## src/rtl/uart_txrx_sched_if.sv

```systemverilog
// Byte-stream and simpleuart register-port signals of the UART TX/RX sequencer.
// The sequencer takes the slave modport; the driving environment takes master.
interface uart_txrx_sched_if #(
  parameter int unsigned TX_DEPTH = 8
);
  localparam int unsigned LW = $clog2(TX_DEPTH) + 1;

  logic          tx_valid;
  logic          tx_ready;
  logic [7:0]    tx_data;
  logic [LW-1:0] tx_level;
  logic          rx_valid;
  logic          rx_ready;
  logic [7:0]    rx_data;
  logic          div_valid;
  logic [31:0]   div_value;
  logic          busy;
  logic [3:0]    reg_div_we;
  logic [31:0]   reg_div_di;
  logic          reg_dat_we;
  logic          reg_dat_re;
  logic [31:0]   reg_dat_di;
  logic [31:0]   reg_dat_do;
  logic          reg_dat_wait;

  modport slave (
    input  tx_valid, tx_data, rx_ready, div_valid, div_value, reg_dat_do, reg_dat_wait,
    output tx_ready, tx_level, rx_valid, rx_data, busy, reg_div_we, reg_div_di, reg_dat_we,
           reg_dat_re, reg_dat_di
  );

  modport master (
    output tx_valid, tx_data, rx_ready, div_valid, div_value, reg_dat_do, reg_dat_wait,
    input  tx_ready, tx_level, rx_valid, rx_data, busy, reg_div_we, reg_div_di, reg_dat_we,
           reg_dat_re, reg_dat_di
  );
endinterface

```

## src/rtl/uart_txrx_sched.sv

```systemverilog
// Sequencer/arbiter in front of simpleuart: buffers TX bytes, drains them through reg_dat_we,
// polls RX through reg_dat_re and owns all divider writes. All register-port strobes are flops.
module uart_txrx_sched #(
  parameter int unsigned TX_DEPTH    = 8,
  parameter logic [31:0] DEFAULT_DIV = 32'd104,
  parameter logic [31:0] NO_DATA     = 32'hFFFF_FFFF
) (
  input logic              clk,
  input logic              resetn,
  uart_txrx_sched_if.slave bus
);
  localparam int unsigned AW = $clog2(TX_DEPTH);
  localparam int unsigned LW = AW + 1;
  localparam logic [LW-1:0] Full = LW'(TX_DEPTH);

  typedef enum logic [2:0] {StInitDiv, StIdle, StDivWr, StTxWr, StRxRd} state_e;

  state_e        state_q, state_d;
  logic [7:0]    mem_q [TX_DEPTH];
  logic [AW-1:0] wr_ptr_q, rd_ptr_q;
  logic [LW-1:0] level_q, level_d;
  logic          div_pend_q, div_pend_d;
  logic [31:0]   div_pend_val_q;
  logic          last_rx_q, last_rx_d;  // 1: most recent grant went to RX
  logic          rx_valid_q;
  logic [7:0]    rx_data_q;
  logic [3:0]    div_we_q;
  logic [31:0]   div_di_q;
  logic          dat_we_q, dat_re_q;
  logic [31:0]   dat_di_q;
  logic          busy_q;
  logic          push, pop, tx_elig, rx_elig;

  assign push    = bus.tx_valid && (level_q != Full);
  assign pop     = (state_q == StTxWr) && !bus.reg_dat_wait;
  assign tx_elig = (level_q != '0);
  assign rx_elig = !rx_valid_q;

  always_comb begin
    state_d   = state_q;
    last_rx_d = last_rx_q;
    unique case (state_q)
      // Stay one extra cycle so the registered divider strobe is seen after reset release.
      StInitDiv: if (div_we_q != 4'h0) state_d = StIdle;
      StIdle: begin
        if (div_pend_q) begin
          state_d = StDivWr;
        end else if (tx_elig && (!rx_elig || last_rx_q)) begin
          state_d   = StTxWr;
          last_rx_d = 1'b0;
        end else if (rx_elig) begin
          state_d   = StRxRd;
          last_rx_d = 1'b1;
        end
      end
      StTxWr:          if (!bus.reg_dat_wait) state_d = StIdle;
      StDivWr, StRxRd: state_d = StIdle;
      default:         state_d = StInitDiv;
    endcase
  end

  always_comb begin
    div_pend_d = div_pend_q;
    // Cleared at grant so a pulse arriving during the grant cycle is not lost.
    if ((state_q == StIdle) && div_pend_q) div_pend_d = 1'b0;
    if (bus.div_valid) div_pend_d = 1'b1;
  end

  always_comb begin
    level_d = level_q;
    unique case ({push, pop})
      2'b10:   level_d = level_q + LW'(1);
      2'b01:   level_d = level_q - LW'(1);
      default: level_d = level_q;
    endcase
  end

  always_ff @(posedge clk) begin
    if (push) mem_q[wr_ptr_q] <= bus.tx_data;
  end

  always_ff @(posedge clk or negedge resetn) begin
    if (!resetn) begin
      state_q        <= StInitDiv;
      wr_ptr_q       <= '0;
      rd_ptr_q       <= '0;
      level_q        <= '0;
      div_pend_q     <= 1'b0;
      div_pend_val_q <= '0;
      last_rx_q      <= 1'b1;
      rx_valid_q     <= 1'b0;
      rx_data_q      <= '0;
      busy_q         <= 1'b0;
    end else begin
      state_q    <= state_d;
      level_q    <= level_d;
      div_pend_q <= div_pend_d;
      last_rx_q  <= last_rx_d;
      busy_q     <= (state_d != StIdle) || (level_d != '0) || div_pend_d;
      if (push) wr_ptr_q <= wr_ptr_q + AW'(1);
      if (pop) rd_ptr_q <= rd_ptr_q + AW'(1);
      if (bus.div_valid) div_pend_val_q <= bus.div_value;
      if ((state_q == StRxRd) && (bus.reg_dat_do != NO_DATA)) begin
        rx_valid_q <= 1'b1;
        rx_data_q  <= bus.reg_dat_do[7:0];
      end else if (bus.rx_ready) begin
        rx_valid_q <= 1'b0;
      end
    end
  end

  // Strobes are loaded from the state being entered, so they line up with state_q.
  always_ff @(posedge clk or negedge resetn) begin
    if (!resetn) begin
      div_we_q <= '0;
      div_di_q <= '0;
      dat_we_q <= 1'b0;
      dat_re_q <= 1'b0;
      dat_di_q <= '0;
    end else begin
      div_we_q <= '0;
      div_di_q <= '0;
      dat_we_q <= 1'b0;
      dat_re_q <= 1'b0;
      dat_di_q <= '0;
      unique case (state_d)
        StInitDiv: begin
          div_we_q <= 4'hF;
          div_di_q <= DEFAULT_DIV;
        end
        StDivWr: begin
          div_we_q <= 4'hF;
          div_di_q <= div_pend_val_q;
        end
        StTxWr: begin
          dat_we_q <= 1'b1;
          dat_di_q <= {24'h0, mem_q[rd_ptr_q]};
        end
        StRxRd:  dat_re_q <= 1'b1;
        default: ;
      endcase
    end
  end

  assign bus.tx_ready   = (level_q != Full);
  assign bus.tx_level   = level_q;
  assign bus.rx_valid   = rx_valid_q;
  assign bus.rx_data    = rx_data_q;
  assign bus.busy       = busy_q;
  assign bus.reg_div_we = div_we_q;
  assign bus.reg_div_di = div_di_q;
  assign bus.reg_dat_we = dat_we_q;
  assign bus.reg_dat_re = dat_re_q;
  assign bus.reg_dat_di = dat_di_q;
endmodule

```

## src/flat_wrapper.sv

```systemverilog
// flat-port wrapper written by rule: the top's interface ports become plain ports
module uart_txrx_sched_flat 
#(
  parameter int unsigned TX_DEPTH    = 8,
  parameter logic [31:0] DEFAULT_DIV = 32'd104,
  parameter logic [31:0] NO_DATA     = 32'hFFFF_FFFF
)
  (clk, resetn, bus_tx_valid, bus_tx_data, bus_rx_ready, bus_div_valid, bus_div_value, bus_reg_dat_do, bus_reg_dat_wait, bus_tx_ready, bus_tx_level, bus_rx_valid, bus_rx_data, bus_busy, bus_reg_div_we, bus_reg_div_di, bus_reg_dat_we, bus_reg_dat_re, bus_reg_dat_di);
  uart_txrx_sched_if #(.TX_DEPTH(TX_DEPTH)) bus_i ();
  input logic clk;
  input logic resetn;
  input wire logic [$bits(bus_i.tx_valid)-1:0] bus_tx_valid;
  input wire logic [$bits(bus_i.tx_data)-1:0] bus_tx_data;
  input wire logic [$bits(bus_i.rx_ready)-1:0] bus_rx_ready;
  input wire logic [$bits(bus_i.div_valid)-1:0] bus_div_valid;
  input wire logic [$bits(bus_i.div_value)-1:0] bus_div_value;
  input wire logic [$bits(bus_i.reg_dat_do)-1:0] bus_reg_dat_do;
  input wire logic [$bits(bus_i.reg_dat_wait)-1:0] bus_reg_dat_wait;
  output wire logic [$bits(bus_i.tx_ready)-1:0] bus_tx_ready;
  output wire logic [$bits(bus_i.tx_level)-1:0] bus_tx_level;
  output wire logic [$bits(bus_i.rx_valid)-1:0] bus_rx_valid;
  output wire logic [$bits(bus_i.rx_data)-1:0] bus_rx_data;
  output wire logic [$bits(bus_i.busy)-1:0] bus_busy;
  output wire logic [$bits(bus_i.reg_div_we)-1:0] bus_reg_div_we;
  output wire logic [$bits(bus_i.reg_div_di)-1:0] bus_reg_div_di;
  output wire logic [$bits(bus_i.reg_dat_we)-1:0] bus_reg_dat_we;
  output wire logic [$bits(bus_i.reg_dat_re)-1:0] bus_reg_dat_re;
  output wire logic [$bits(bus_i.reg_dat_di)-1:0] bus_reg_dat_di;
  assign bus_i.tx_valid = bus_tx_valid;
  assign bus_i.tx_data = bus_tx_data;
  assign bus_i.rx_ready = bus_rx_ready;
  assign bus_i.div_valid = bus_div_valid;
  assign bus_i.div_value = bus_div_value;
  assign bus_i.reg_dat_do = bus_reg_dat_do;
  assign bus_i.reg_dat_wait = bus_reg_dat_wait;
  assign bus_tx_ready = bus_i.tx_ready;
  assign bus_tx_level = bus_i.tx_level;
  assign bus_rx_valid = bus_i.rx_valid;
  assign bus_rx_data = bus_i.rx_data;
  assign bus_busy = bus_i.busy;
  assign bus_reg_div_we = bus_i.reg_div_we;
  assign bus_reg_div_di = bus_i.reg_div_di;
  assign bus_reg_dat_we = bus_i.reg_dat_we;
  assign bus_reg_dat_re = bus_i.reg_dat_re;
  assign bus_reg_dat_di = bus_i.reg_dat_di;
  uart_txrx_sched #(.TX_DEPTH(TX_DEPTH), .DEFAULT_DIV(DEFAULT_DIV), .NO_DATA(NO_DATA)) u_core (.clk(clk), .resetn(resetn), .bus(bus_i));
endmodule
```

## config.mk

```make
export PLATFORM = asap7
export DESIGN_NAME = uart_txrx_sched_flat
export DESIGN_NICKNAME = d
export VERILOG_FILES = /design/src/rtl/uart_txrx_sched_if.sv /design/src/rtl/uart_txrx_sched.sv /design/src/flat_wrapper.sv
export SDC_FILE = /design/constraint.sdc
export NUM_CORES = 1
export LEC_CHECK = 0
export ABC_CLOCK_PERIOD_IN_PS = 527
export BUFFER_PORTS_ARGS = -buffer_cell BUFx2_ASAP7_75t_R
export CAP_MARGIN = 20
export CORE_MARGIN = 1.2
export CORE_UTILIZATION = 35
export CORNER = TC
export DETAILED_ROUTE_END_ITERATION = 6
export GPL_TIMING_DRIVEN = 0
export PLACE_DENSITY = 0.68
export SLEW_MARGIN = 10
export SYNTH_ARGS = -nofsm -noshare
export SYNTH_HDL_FRONTEND = slang
export SYNTH_SLANG_ARGS = --single-unit
```

## constraint.sdc

```tcl
# times in ps, capacitances in fF
create_clock -name clk -period 527 [get_ports clk]
set_input_delay 79.05 -clock clk [delete_from_list [all_inputs] [get_ports clk]]
set_output_delay 79.05 -clock clk [all_outputs]
set_load 3 [all_outputs]
```

Word level (Yosys, flattened, before mapping)
Memories as Yosys holds them, arrays and structs flattened.
Cells that the tools add are included.
Widths: inputs -> output; s select.
{"block": "op_classes", "add_sub_neg": 4, "n_mul": 0, "div": 0, "n_lt_le_gt_ge": 0, "n_eq_ne": 13, "n_shift": 0, "n_mux": 20, "bitwise": 1, "reduce_logical": 18}
{"operator": "$pmux 32 s2", "n": 1}
{"operator": "$ne 32x32->1 const B", "n": 1}
{"operator": "$mux 3", "n": 5}
{"operator": "$eq 3x2->1 const B", "n": 4}
{"operator": "$pmux 3 s4", "n": 1}
{"operator": "$reduce_bool 4->1", "n": 3}
{"operator": "$mux 1", "n": 10}
{"operator": "$mux 8", "n": 1}
{"operator": "$pmux 4 s2", "n": 1}
{"operator": "$add 3x1->3 const B", "n": 2}
{"operator": "$eq 3x3->1 const B", "n": 2}
{"operator": "$logic_not 3->1", "n": 2}
{"operator": "$logic_and 1x1->1", "n": 5}
{"operator": "$add 4x1->4 const B", "n": 1}
{"operator": "$mux 4", "n": 1}
{"operator": "$ne 4x4->1 const B", "n": 1}
{"operator": "$reduce_or 2->1", "n": 2}
{"operator": "$sub 4x1->4 const B", "n": 1}
{"operator": "$eq 3x1->1 const B", "n": 1}
{"operator": "$logic_or 1x1->1", "n": 3}
{"operator": "$ne 3x1->1 const B", "n": 1}
{"operator": "$reduce_and 3->1", "n": 1}
{"operator": "$eq 2x1->1 const B", "n": 1}
{"operator": "$eq 2x2->1 const B", "n": 1}
{"operator": "other kinds (4)", "n": 4}
{"block": "word_totals", "regBits": 103, "latchBits": 0, "mem_bits_rw": 64, "mem_bits_ro": 0, "in_bits": 78, "out_inout_bits": 85, "elab_cells": 72, "n_memories": 1}
{"memory": "u_core.mem_q", "words": 8, "word_bits": 8, "rd": 1, "rd_ports_with_merged_regs": 0, "wr": 1, "line_no": "uart_txrx_sched.sv:19", "source": "logic [7:0] mem_q [TX_DEPTH];"}

Depth between registers and ports, before layout
Gate-level depths: netlist of run 1.
{"block": "depth", "word_depth": 8, "depth_mapped": 10, "ltp_nobuf": 9}

Worst setup path after synthesis of run 1
OpenSTA, ideal clock, no wires.
{"block": "synth_path", "path_kind": "reg2reg", "start": "register, netlist name u_core.bus.reg_dat_re", "end": "register u_core.busy_q, in the netlist u_core.bus.busy", "setup_time_ps": 8.5, "arrival_time_ps": 316.2, "required_time_ps": 518.5, "setup_slack_ps": 202.4, "stages_incl_launch_ff": 11, "path_buffers": 1, "period_less_slack_ps": 324.6, "path_cell_list": "DFFASRHQNx1 INVx3 OR4x1 BUFx3 NOR2x2 FAx1 INVx1 AND3x1 AO21x1 XNOR2x2 OR4x1"}
{"item": "end signal: assignment", "line_no": "uart_txrx_sched.sv:99", "source": "busy_q <= (state_d != StIdle) || (level_d != '0) || div_pend_d;"}
{"item": "end: declaration", "line_no": "uart_txrx_sched.sv:31", "source": "logic busy_q;"}

Worst setup path in the final report of run 1
{"block": "layout_path", "start": "register u_core.level_q[2], in the netlist u_core.bus.tx_level[2]", "end": "register u_core.busy_q, in the netlist u_core.bus.busy"}
{"block": "layout_via", "elab_chain_cells": 8, "word_cells_on_any_way": 16, "classes_between": "add/sub: 2; eq/ne: 4; mux: 4; reduce/logical: 6"}
{"item": "start: declaration", "line_no": "uart_txrx_sched.sv:21", "source": "logic [LW-1:0] level_q, level_d;"}
{"item": "start signal: assignment", "line_no": "uart_txrx_sched.sv:96", "source": "level_q <= level_d;"}
{"item": "$reduce_bool 4->1", "line_no": "uart_txrx_sched.sv:36", "source": "assign tx_elig = (level_q != '0);"}
{"item": "$logic_and 1x1->1", "line_no": "uart_txrx_sched.sv:48", "source": "end else if (tx_elig && (!rx_elig || last_rx_q)) begin"}
{"item": "$mux 3", "line_no": "uart_txrx_sched.sv:48"}
{"item": "$mux 3", "line_no": "uart_txrx_sched.sv:46", "source": "if (div_pend_q) begin"}
{"item": "$pmux 3 s4", "line_no": "uart_txrx_sched.sv:42", "source": "unique case (state_q)"}
{"item": "$ne 3x1->1", "line_no": "uart_txrx_sched.sv:99"}
{"item": "$logic_or 1x1->1 (*) (2 in a row)", "line_no": "uart_txrx_sched.sv:99"}
Mark *: on every way between the ends. The rest lies on a longest branch, timed or not.
A chain may end at the register's enable or synchronous reset.

==> metrics.md, run 1 <==
| Metric | Value |
|---|---|
| Status | `finished, final reports clean` |
| Cell family with most CP delay | `simple AND/OR/NAND/NOR gates` |
| Drt pass-1 iters | `3` |
| Minimum clock period | `350.0 ps` |
| Maximum vdd ir drop | `0.003875 V` |
| Clk pin slew, worst setup/hold paths | `between 15 and 20 ps` |
| Buf+Inv Stages, Crit Path | `0` |
| RSZ-0062 raised after global routing | `false` |
| Design area | `approximately 130 µm²` |
| Post-Syn Instances | `between 700 and 800` |
| Distinct cells, synth | `35` |
| CTS root buffer | `BUFx4` |
| Final #Nets | `1093` |
| Drt wl/cell | `1.840 µm` |
| Final Max Tran Viols | `0` |
| Fin. Hold Viols | `0` |
| Die area | `just under 400 µm²` |
| Die Y-Extent | `19.66 µm` |
| Max frequency | `around 2900 MHz` |
| Starting density of the core | `0.3569` |
| DRT iter0 DRCs | `200` |
| Critical path endpoint category | `register` |
| Post-CTS Setup Inserts | `0` |
| Global placer's final weighted congestion | `between 0.5 and 0.6` |
| Leak pwr | `91.23 nW` |
| Vias per std cell | `6.051` |
| Number of global-route vias before repair | `6621` |
| PortBufs | `137` |
| Final setup vio count | `0` |
| Clock latency on the worst-skew pair | `87 ps` |
| M3 Wirelength | `962 µm` |
| Relative max-transition margin | `0.6260` |
| Worst Path Arrival | `a little over 400 ps` |
| Most frequent cells in the layout | `BUFx2 (191), NOR2x1 (125), INVx1 (100)` |
| Most frequently used flop master after synthesis | `DFFASRHQNx1` |
| Flops & latches, synth | `163` |
| Core footprint | `292.1 µm²` |
| Non-filler cells, final | `between 1000 and 1500` |
| Setup_tns | `0 ps` |
| Async set or reset register ratio after synthesis | `0.6074` |
| # rows | `63` |
| Cell taking the most area after synthesis | `DFFASRHQNx1` |
| R2R Path Start | `u_core.bus.tx_level[2]$_DFF_PN0_` |
| Largest cells by area after synthesis | `DFFASRHQNx1 (36%), DFFHQNx1 (18%), NOR2x1 (10%), AO21x1 (8.0%), INVx1 (4.2%)` |
| CP startpoint | `u_core.bus.tx_level[2]$_DFF_PN0_` |
| PwrDens | `12360 mW/mm²` |
| First-pass GRT wire length | `around 3.3 mm` |
| # DRC | `0` |
| CTS Buf Count | `17` |
| Worst-Margin Slew | `119.7 ps` |
| Ports | `between 150 and 200` |
| Period utilisation layout | `0.6641` |
| Worst path slowest cell | `DFFASRHQNx1` |
| Max-cap check violation count | `0` |
| H-tree Lvls | `4` |
| Die X-Extent | `19.66 µm` |
| Commonest non-fill, non-tap cell in the layout | `BUFx2` |
| DP Cell Count | `between 1000 and 1500` |
| Fill cell count | `roughly 1400` |
| Mapped Area | `104.3 µm²` |
| Synth Area per Inst | `around 0.14 µm²` |
| Max clock buf depth | `2` |
| Layout cell share with drive strength beyond 1 | `0.2950` |
| Clock Skew | `7.223 ps` |
| Post-route ant nets | `0` |
| Placed Area | `123.9 µm²` |
| Overall routing resource usage | `0.06759` |
| Worst-path cell chain | `AND3x2, AOI21x1, NOR2x2, FAx1, NAND2x1, OA21x2, OR4x1` |
| Post-DP HPWL | `1.577 mm` |
| Total Wirelength | `2.121 mm` |
| Worst setup slack after layout | `177.0 ps` |
| Largest net degree at the start of global routing | `37` |
| M4 Wirelength | `242 µm` |
| Layout area overhead | `24.37%` |
| Hold crit path type | `in -> async` |
| Peak fanout along the critical path | `10` |
| Crit path kind | `reg -> reg` |
| Sequential fraction of the synthesis area | `0.5389` |
| Diodes inserted | `0` |
| Wire length on M2 | `826 µm` |
| Pre-CTS setup slack | `180.0 ps` |
| # clock sinks | `~160` |
| Gr ovfl total | `0` |
| Req. time, crit path | `593 ps` |
| Syn. warnings | `1` |
| Detailed-route via count | `6977` |
| Slowest stage delay, CP | `slightly above 70 ps` |
| Top-area cell type share of the netlist area | `0.3599` |
| CTS tree | `built` |
| Startpoint types | `register` |
## state kept, by name, indices dropped and copies added, names as in the netlist
signal	cells
u_core.bus.busy	1
u_core.bus.reg_dat_di	8
u_core.bus.reg_dat_re	1
u_core.bus.reg_dat_we	1
u_core.bus.reg_div_di	32
u_core.bus.reg_div_we	1
u_core.bus.rx_data	8
u_core.bus.rx_valid	1
u_core.bus.tx_level	4
u_core.div_pend_q	1
u_core.div_pend_val_q	32
u_core.last_rx_q	1
u_core.mem_q	64
u_core.rd_ptr_q	3
u_core.state_q	2
u_core.wr_ptr_q	3
## logic make-up (layout without fill, tap and decap cells)
| logic type | after synthesis | count (layout) | synth area share |
|---|---|---|---|
| AO/OA/AOI/OAI | 150 | 150 | 0.1397 |
| buffers and inverters | 167 | 339 | 0.09271 |
| XOR/XNOR | 9 | 9 | 0.01398 |
| AND/OR/NAND/NOR | 242 | 242 | 0.2119 |
| other | 2 | 123 | 0.0008390 |
| flip-flops | 163 | 163 | 0.5389 |
| adder cells (fa/ha/maj) | 1 | 1 | 0.001958 |
## stage by stage
stage	utilization	hold WS [ps]	power [mW]
after floorplan	-	52.38	1.172
after global routing	0.4439	0.4698	1.663
after global placement	0.4218	58.98	1.285
after CTS	0.4437	1.700	1.610
final	0.4439	2.581	1.602
after detailed placement	0.4241	60.03	1.292
## cell type report
class	count	area (µm²)	area share
multi-input combinational	402	38.32	0.2955
timing repair buffer	140	10.72	0.08264
inverter	102	4.505	0.03474
sequential	163	56.19	0.4333
clock buffer	19	3.747	0.02890
clock inverter	13	1.983	0.01529
tap	126	3.674	0.02833
tie	123	5.380	0.04149
buffer	65	5.161	0.03980
## cells in the mapped netlist (all sizes together), types with 9 or more instances
master / count
NOR2: 128
INV: 102
DFFASRHQN: 99
AO21: 95
BUF: 65
DFFHQN: 64
NAND2: 49
OA211: 32
OR3: 23
OA21: 13
AND3: 12
AND4: 11
XNOR2: 9
## final timing paths
check / endpoint / slack, ps / depth (start not counted)
setup / recovery: u_core.bus.busy$_DFF_PN0_ / 177 / 7
hold / removal: u_core.bus.reg_div_di[20]$_DFF_PN0_ / 3 / 1
setup reg to reg: u_core.bus.busy$_DFF_PN0_ / 177 / 7
hold reg to reg: u_core.bus.reg_div_di[11]$_DFF_PN0_ / 54 / 1
max in group asynchronous: u_core.last_rx_q$_DFFE_PN1P_ / 419 / 2
min in group clk: u_core.div_pend_val_q[20]$_DFFE_PN0P_ / 11 / 2
## layer usage
metal	vias to the layer above	GRT usage	part of all wire
M1	2746	-	-
M2	3708	0.1590	0.39
M3	430	0.1273	0.45
M4	93	0.02352	0.11
M5	0	0.02315	0.042
M6	0	0	0
M7	-	0	0
## power by group
| group | leakage [nW] | internal [mW] | switching [mW] |
|---|---|---|---|
| clock network | 7.35 | 0.163 | 0.158 |
| logic | 52.9 | 0.322 | 0.336 |
| registers | 31.0 | 0.530 | 0.0934 |
| total | 91.2 | 1.01 | 0.588 |
## timing repair
| item | in CTS | in global routing |
|---|---|---|
| resized for setup | 0 | 0 |
| endpoints found under the hold margin | 0 | 1 |
| hold buffers | 0 | 1 |
Note: power is estimated with default switching activity, not from simulation.
==> run 2, diff against run 1 <==
Settings changed: ABC_CLOCK_PERIOD_IN_PS 527 to 320, PLACE_DENSITY 0.68 to 0.7.
Clock period 527 ps to 320 ps, I/O delays scaled along.
==> metrics.md, run 2 (same netlist as run 1, synthesis figures left out) <==
| Metric | Value |
|---|---|
| Final Max Tran Viols | `0` |
| Req. time, crit path | `398 ps` |
| Diodes inserted | `0` |
| Die area | `386.5 µm²` |
| Clock Skew | `5.885 ps` |
| Starting density of the core | `0.3569` |
| Reg2Reg Depth | `9` |
| Slowest stage delay, CP | `between 60 and 70 ps` |
| Biggest register | `u_core.mem_q` |
| Detailed-route via count | `7456` |
| PortBufs | `137` |
| Crit path kind | `reg -> reg` |
| Die X-Extent | `19.66 µm` |
| Peak fanout along the critical path | `4` |
| Leak pwr | `~100 nW` |
| Relative max-transition margin | `0.7421` |
| Maximum vdd ir drop | `0.006282 V` |
| Minimum clock period | `309.9 ps` |
| Worst Hold End | `u_core.bus.rx_data[6]$_DFFE_PN0P_` |
| CTS root buffer | `BUFx4` |
| Period utilisation layout | `0.9685` |
| PwrDens | `19530 mW/mm²` |
| Drt wl/cell | `1.756 µm` |
| R2R Setup Slk | `10 ps` |
| Worst-path cell chain | `AND3x2, AOI21x1, NOR2x2, FAx1, INVx1, AND3x1, AO21x1, XNOR2x2, OR4x1` |
| Fin. Hold Viols | `0` |
| Worst setup slack after layout | `~10 ps` |
| Max clock buf depth | `2` |
| Final core utilization | `0.4759` |
| # rows | `63` |
| RSZ-0062 raised after global routing | `true` |
| R2R Path Start | `u_core.bus.tx_level[2]$_DFF_PN0_` |
| First-pass GRT wire length | `3.440 mm` |
| Pre-CTS setup slack | `-27.74 ps` |
| Die Y-Extent | `19.66 µm` |
| Clock latency on the worst-skew pair | `approximately 87 ps` |
| Tot Pwr | `between 2 and 3 mW` |
| Worst-Margin Slew | `82.54 ps` |
| Post-route ant nets | `0` |
| Hold crit path type | `in -> reg` |
| M4 Wirelength | `around 210 µm` |
| Layout area overhead | `33.34%` |
| Final setup vio count | `0` |
| Max-cap check violation count | `0` |
| Worst path slowest cell | `DFFASRHQNx1` |
| Vias per std cell | `5.946` |
| Largest net degree at the start of global routing | `36` |
| Drt pass-1 iters | `4` |
| R2r endpoint | `u_core.bus.busy$_DFF_PN0_` |
| Max frequency | `3227 MHz` |
| Critical path endpoint category | `register` |
| Worst Path Arrival | `just under 400 ps` |
| Number of flip-flops under the largest register name | `64` |
| DRT iter0 DRCs | `about 150` |
| Status | `finished, final reports clean` |
| Ports | `about 160` |
| Clk pin slew, worst setup/hold paths | `19 ps` |
| # clock sinks | `163` |
| Gr ovfl total | `0` |
| CTS Buf Count | `17` |
| Commonest non-fill, non-tap cell in the layout | `BUFx2` |
| Total Wirelength | `around 2.2 mm` |
| Global placer's final weighted congestion | `0.5811` |
| M3 Wirelength | `about 1.1 mm` |
| # DRC | `0` |
| Number of global-route vias before repair | `a little under 7000` |
| CTS tree | `built` |
| DP Cell Count | `1121` |
| Startpoint types | `register` |
| H-tree Lvls | `4` |
| Final #Nets | `1194` |
| Post-DP HPWL | `about 1.6 mm` |
| Core footprint | `292.1 µm²` |
| Non-filler cells, final | `1254` |
| Start point of the worst hold path | `bus_reg_dat_do[6]` |
| Most frequent cells in the layout | `BUFx2 (282), NOR2x1 (125), INVx1 (100)` |
| Wire length on M2 | `843 µm` |
| Worst Hold Path Cells | `3` |
| Overall routing resource usage | `0.06863` |
| Layout cell share with drive strength beyond 1 | `0.3582` |
-- run 2: cell types whose count changed in the layout (fill, tap and decap cells not counted), moves of 2 or more --
cell          previous run  this run
BUFx3                    7        16
CKINVDCx5p33             2         0
INVx4                    2         0
CKINVDCx6p67             0         2
CKINVDCx10               0         3
BUFx2                  191       282
CKINVDCx8                1         4
-- run 2: critical path: cells and delay by family, from the launching register on --
family	cells	cell delay, ps
compound gates	2	40
xor+xnor	1	38
fa+ha+maj	1	22
buf+inv	1	14
flops	1	69
simple gates	4	117
-- run 2: final cells by class --
cell class,count,area [µm²]
tap,126,3.674
tie,123,5.380
timing repair buffer,243,18.69
sequential,163,56.19
buffer,63,4.957
inverter,102,4.505
multi-input combinational,402,38.32
clock buffer,17,3.368
fill,1398,153.1
clock inverter,15,3.937
-- run 2: how the worst max path moves through the flow --
| stage | end | start | cells past startpoint | slack [ps] |
|---|---|---|---|---|
| 2_1_floorplan | u_core.bus.busy$_DFF_PN0_ | u_core.bus.reg_dat_re$_DFF_PN0_ | 10 | -0.4 |
| 3_3_place_gp | u_core.bus.busy$_DFF_PN0_ | u_core.bus.tx_level[0]$_DFF_PN0_ | 7 | -20 |
| 3_5_place_dp | u_core.bus.busy$_DFF_PN0_ | u_core.bus.tx_level[0]$_DFF_PN0_ | 7 | -28 |
| 4_1_cts | u_core.bus.busy$_DFF_PN0_ | u_core.state_q[0]$_DFF_PN0_ | 10 | 2 |
| 5_1_grt | u_core.bus.busy$_DFF_PN0_ | u_core.bus.tx_level[2]$_DFF_PN0_ | 9 | -1 |
| 6_report | u_core.bus.busy$_DFF_PN0_ | u_core.bus.tx_level[2]$_DFF_PN0_ | 9 | 10 |
-- run 2: power by group --
part / total, mW / switching (mW) / internal [mW]
Clock: 0.567 / 0.305 / 0.263
Combinational: 1.13 / 0.566 / 0.559
Sequential: 1.02 / 0.151 / 0.871
-- run 2: stage by stage --
stage | TNS, ps | area (µm²) | hold slack, ps
6_report | 0 | 139.0 | 3.812
5_1_grt | -1.247 | 139.0 | 0.2521
4_1_cts | 0 | 138.7 | 0.4824
3_5_place_dp | -59.72 | 124.2 | 43.81
3_3_place_gp | -20.37 | 123.2 | 58.92
2_1_floorplan | -0.4294 | 109.6 | 21.33
-- run 2: repair_timing --
action                                  4_1_cts  5_1_grt
hold endpoints to repair                    141        4
endpoints found under the setup margin        7        2
resized for setup                             2        0
setup buffers                                 7        4
hold buffers                                 88        4
pin swaps                                     2        2
-- run 2: per-layer routing --
metal / vias up / global-route usage / share of wire
M1: 2949 / - / -
M2: 3987 / 0.1588 / 0.38
M3: 424 / 0.1354 / 0.48
M4: 96 / 0.01859 / 0.096
M5: 0 / 0.02347 / 0.042
M6: 0 / 0 / 0
M7: - / 0 / 0
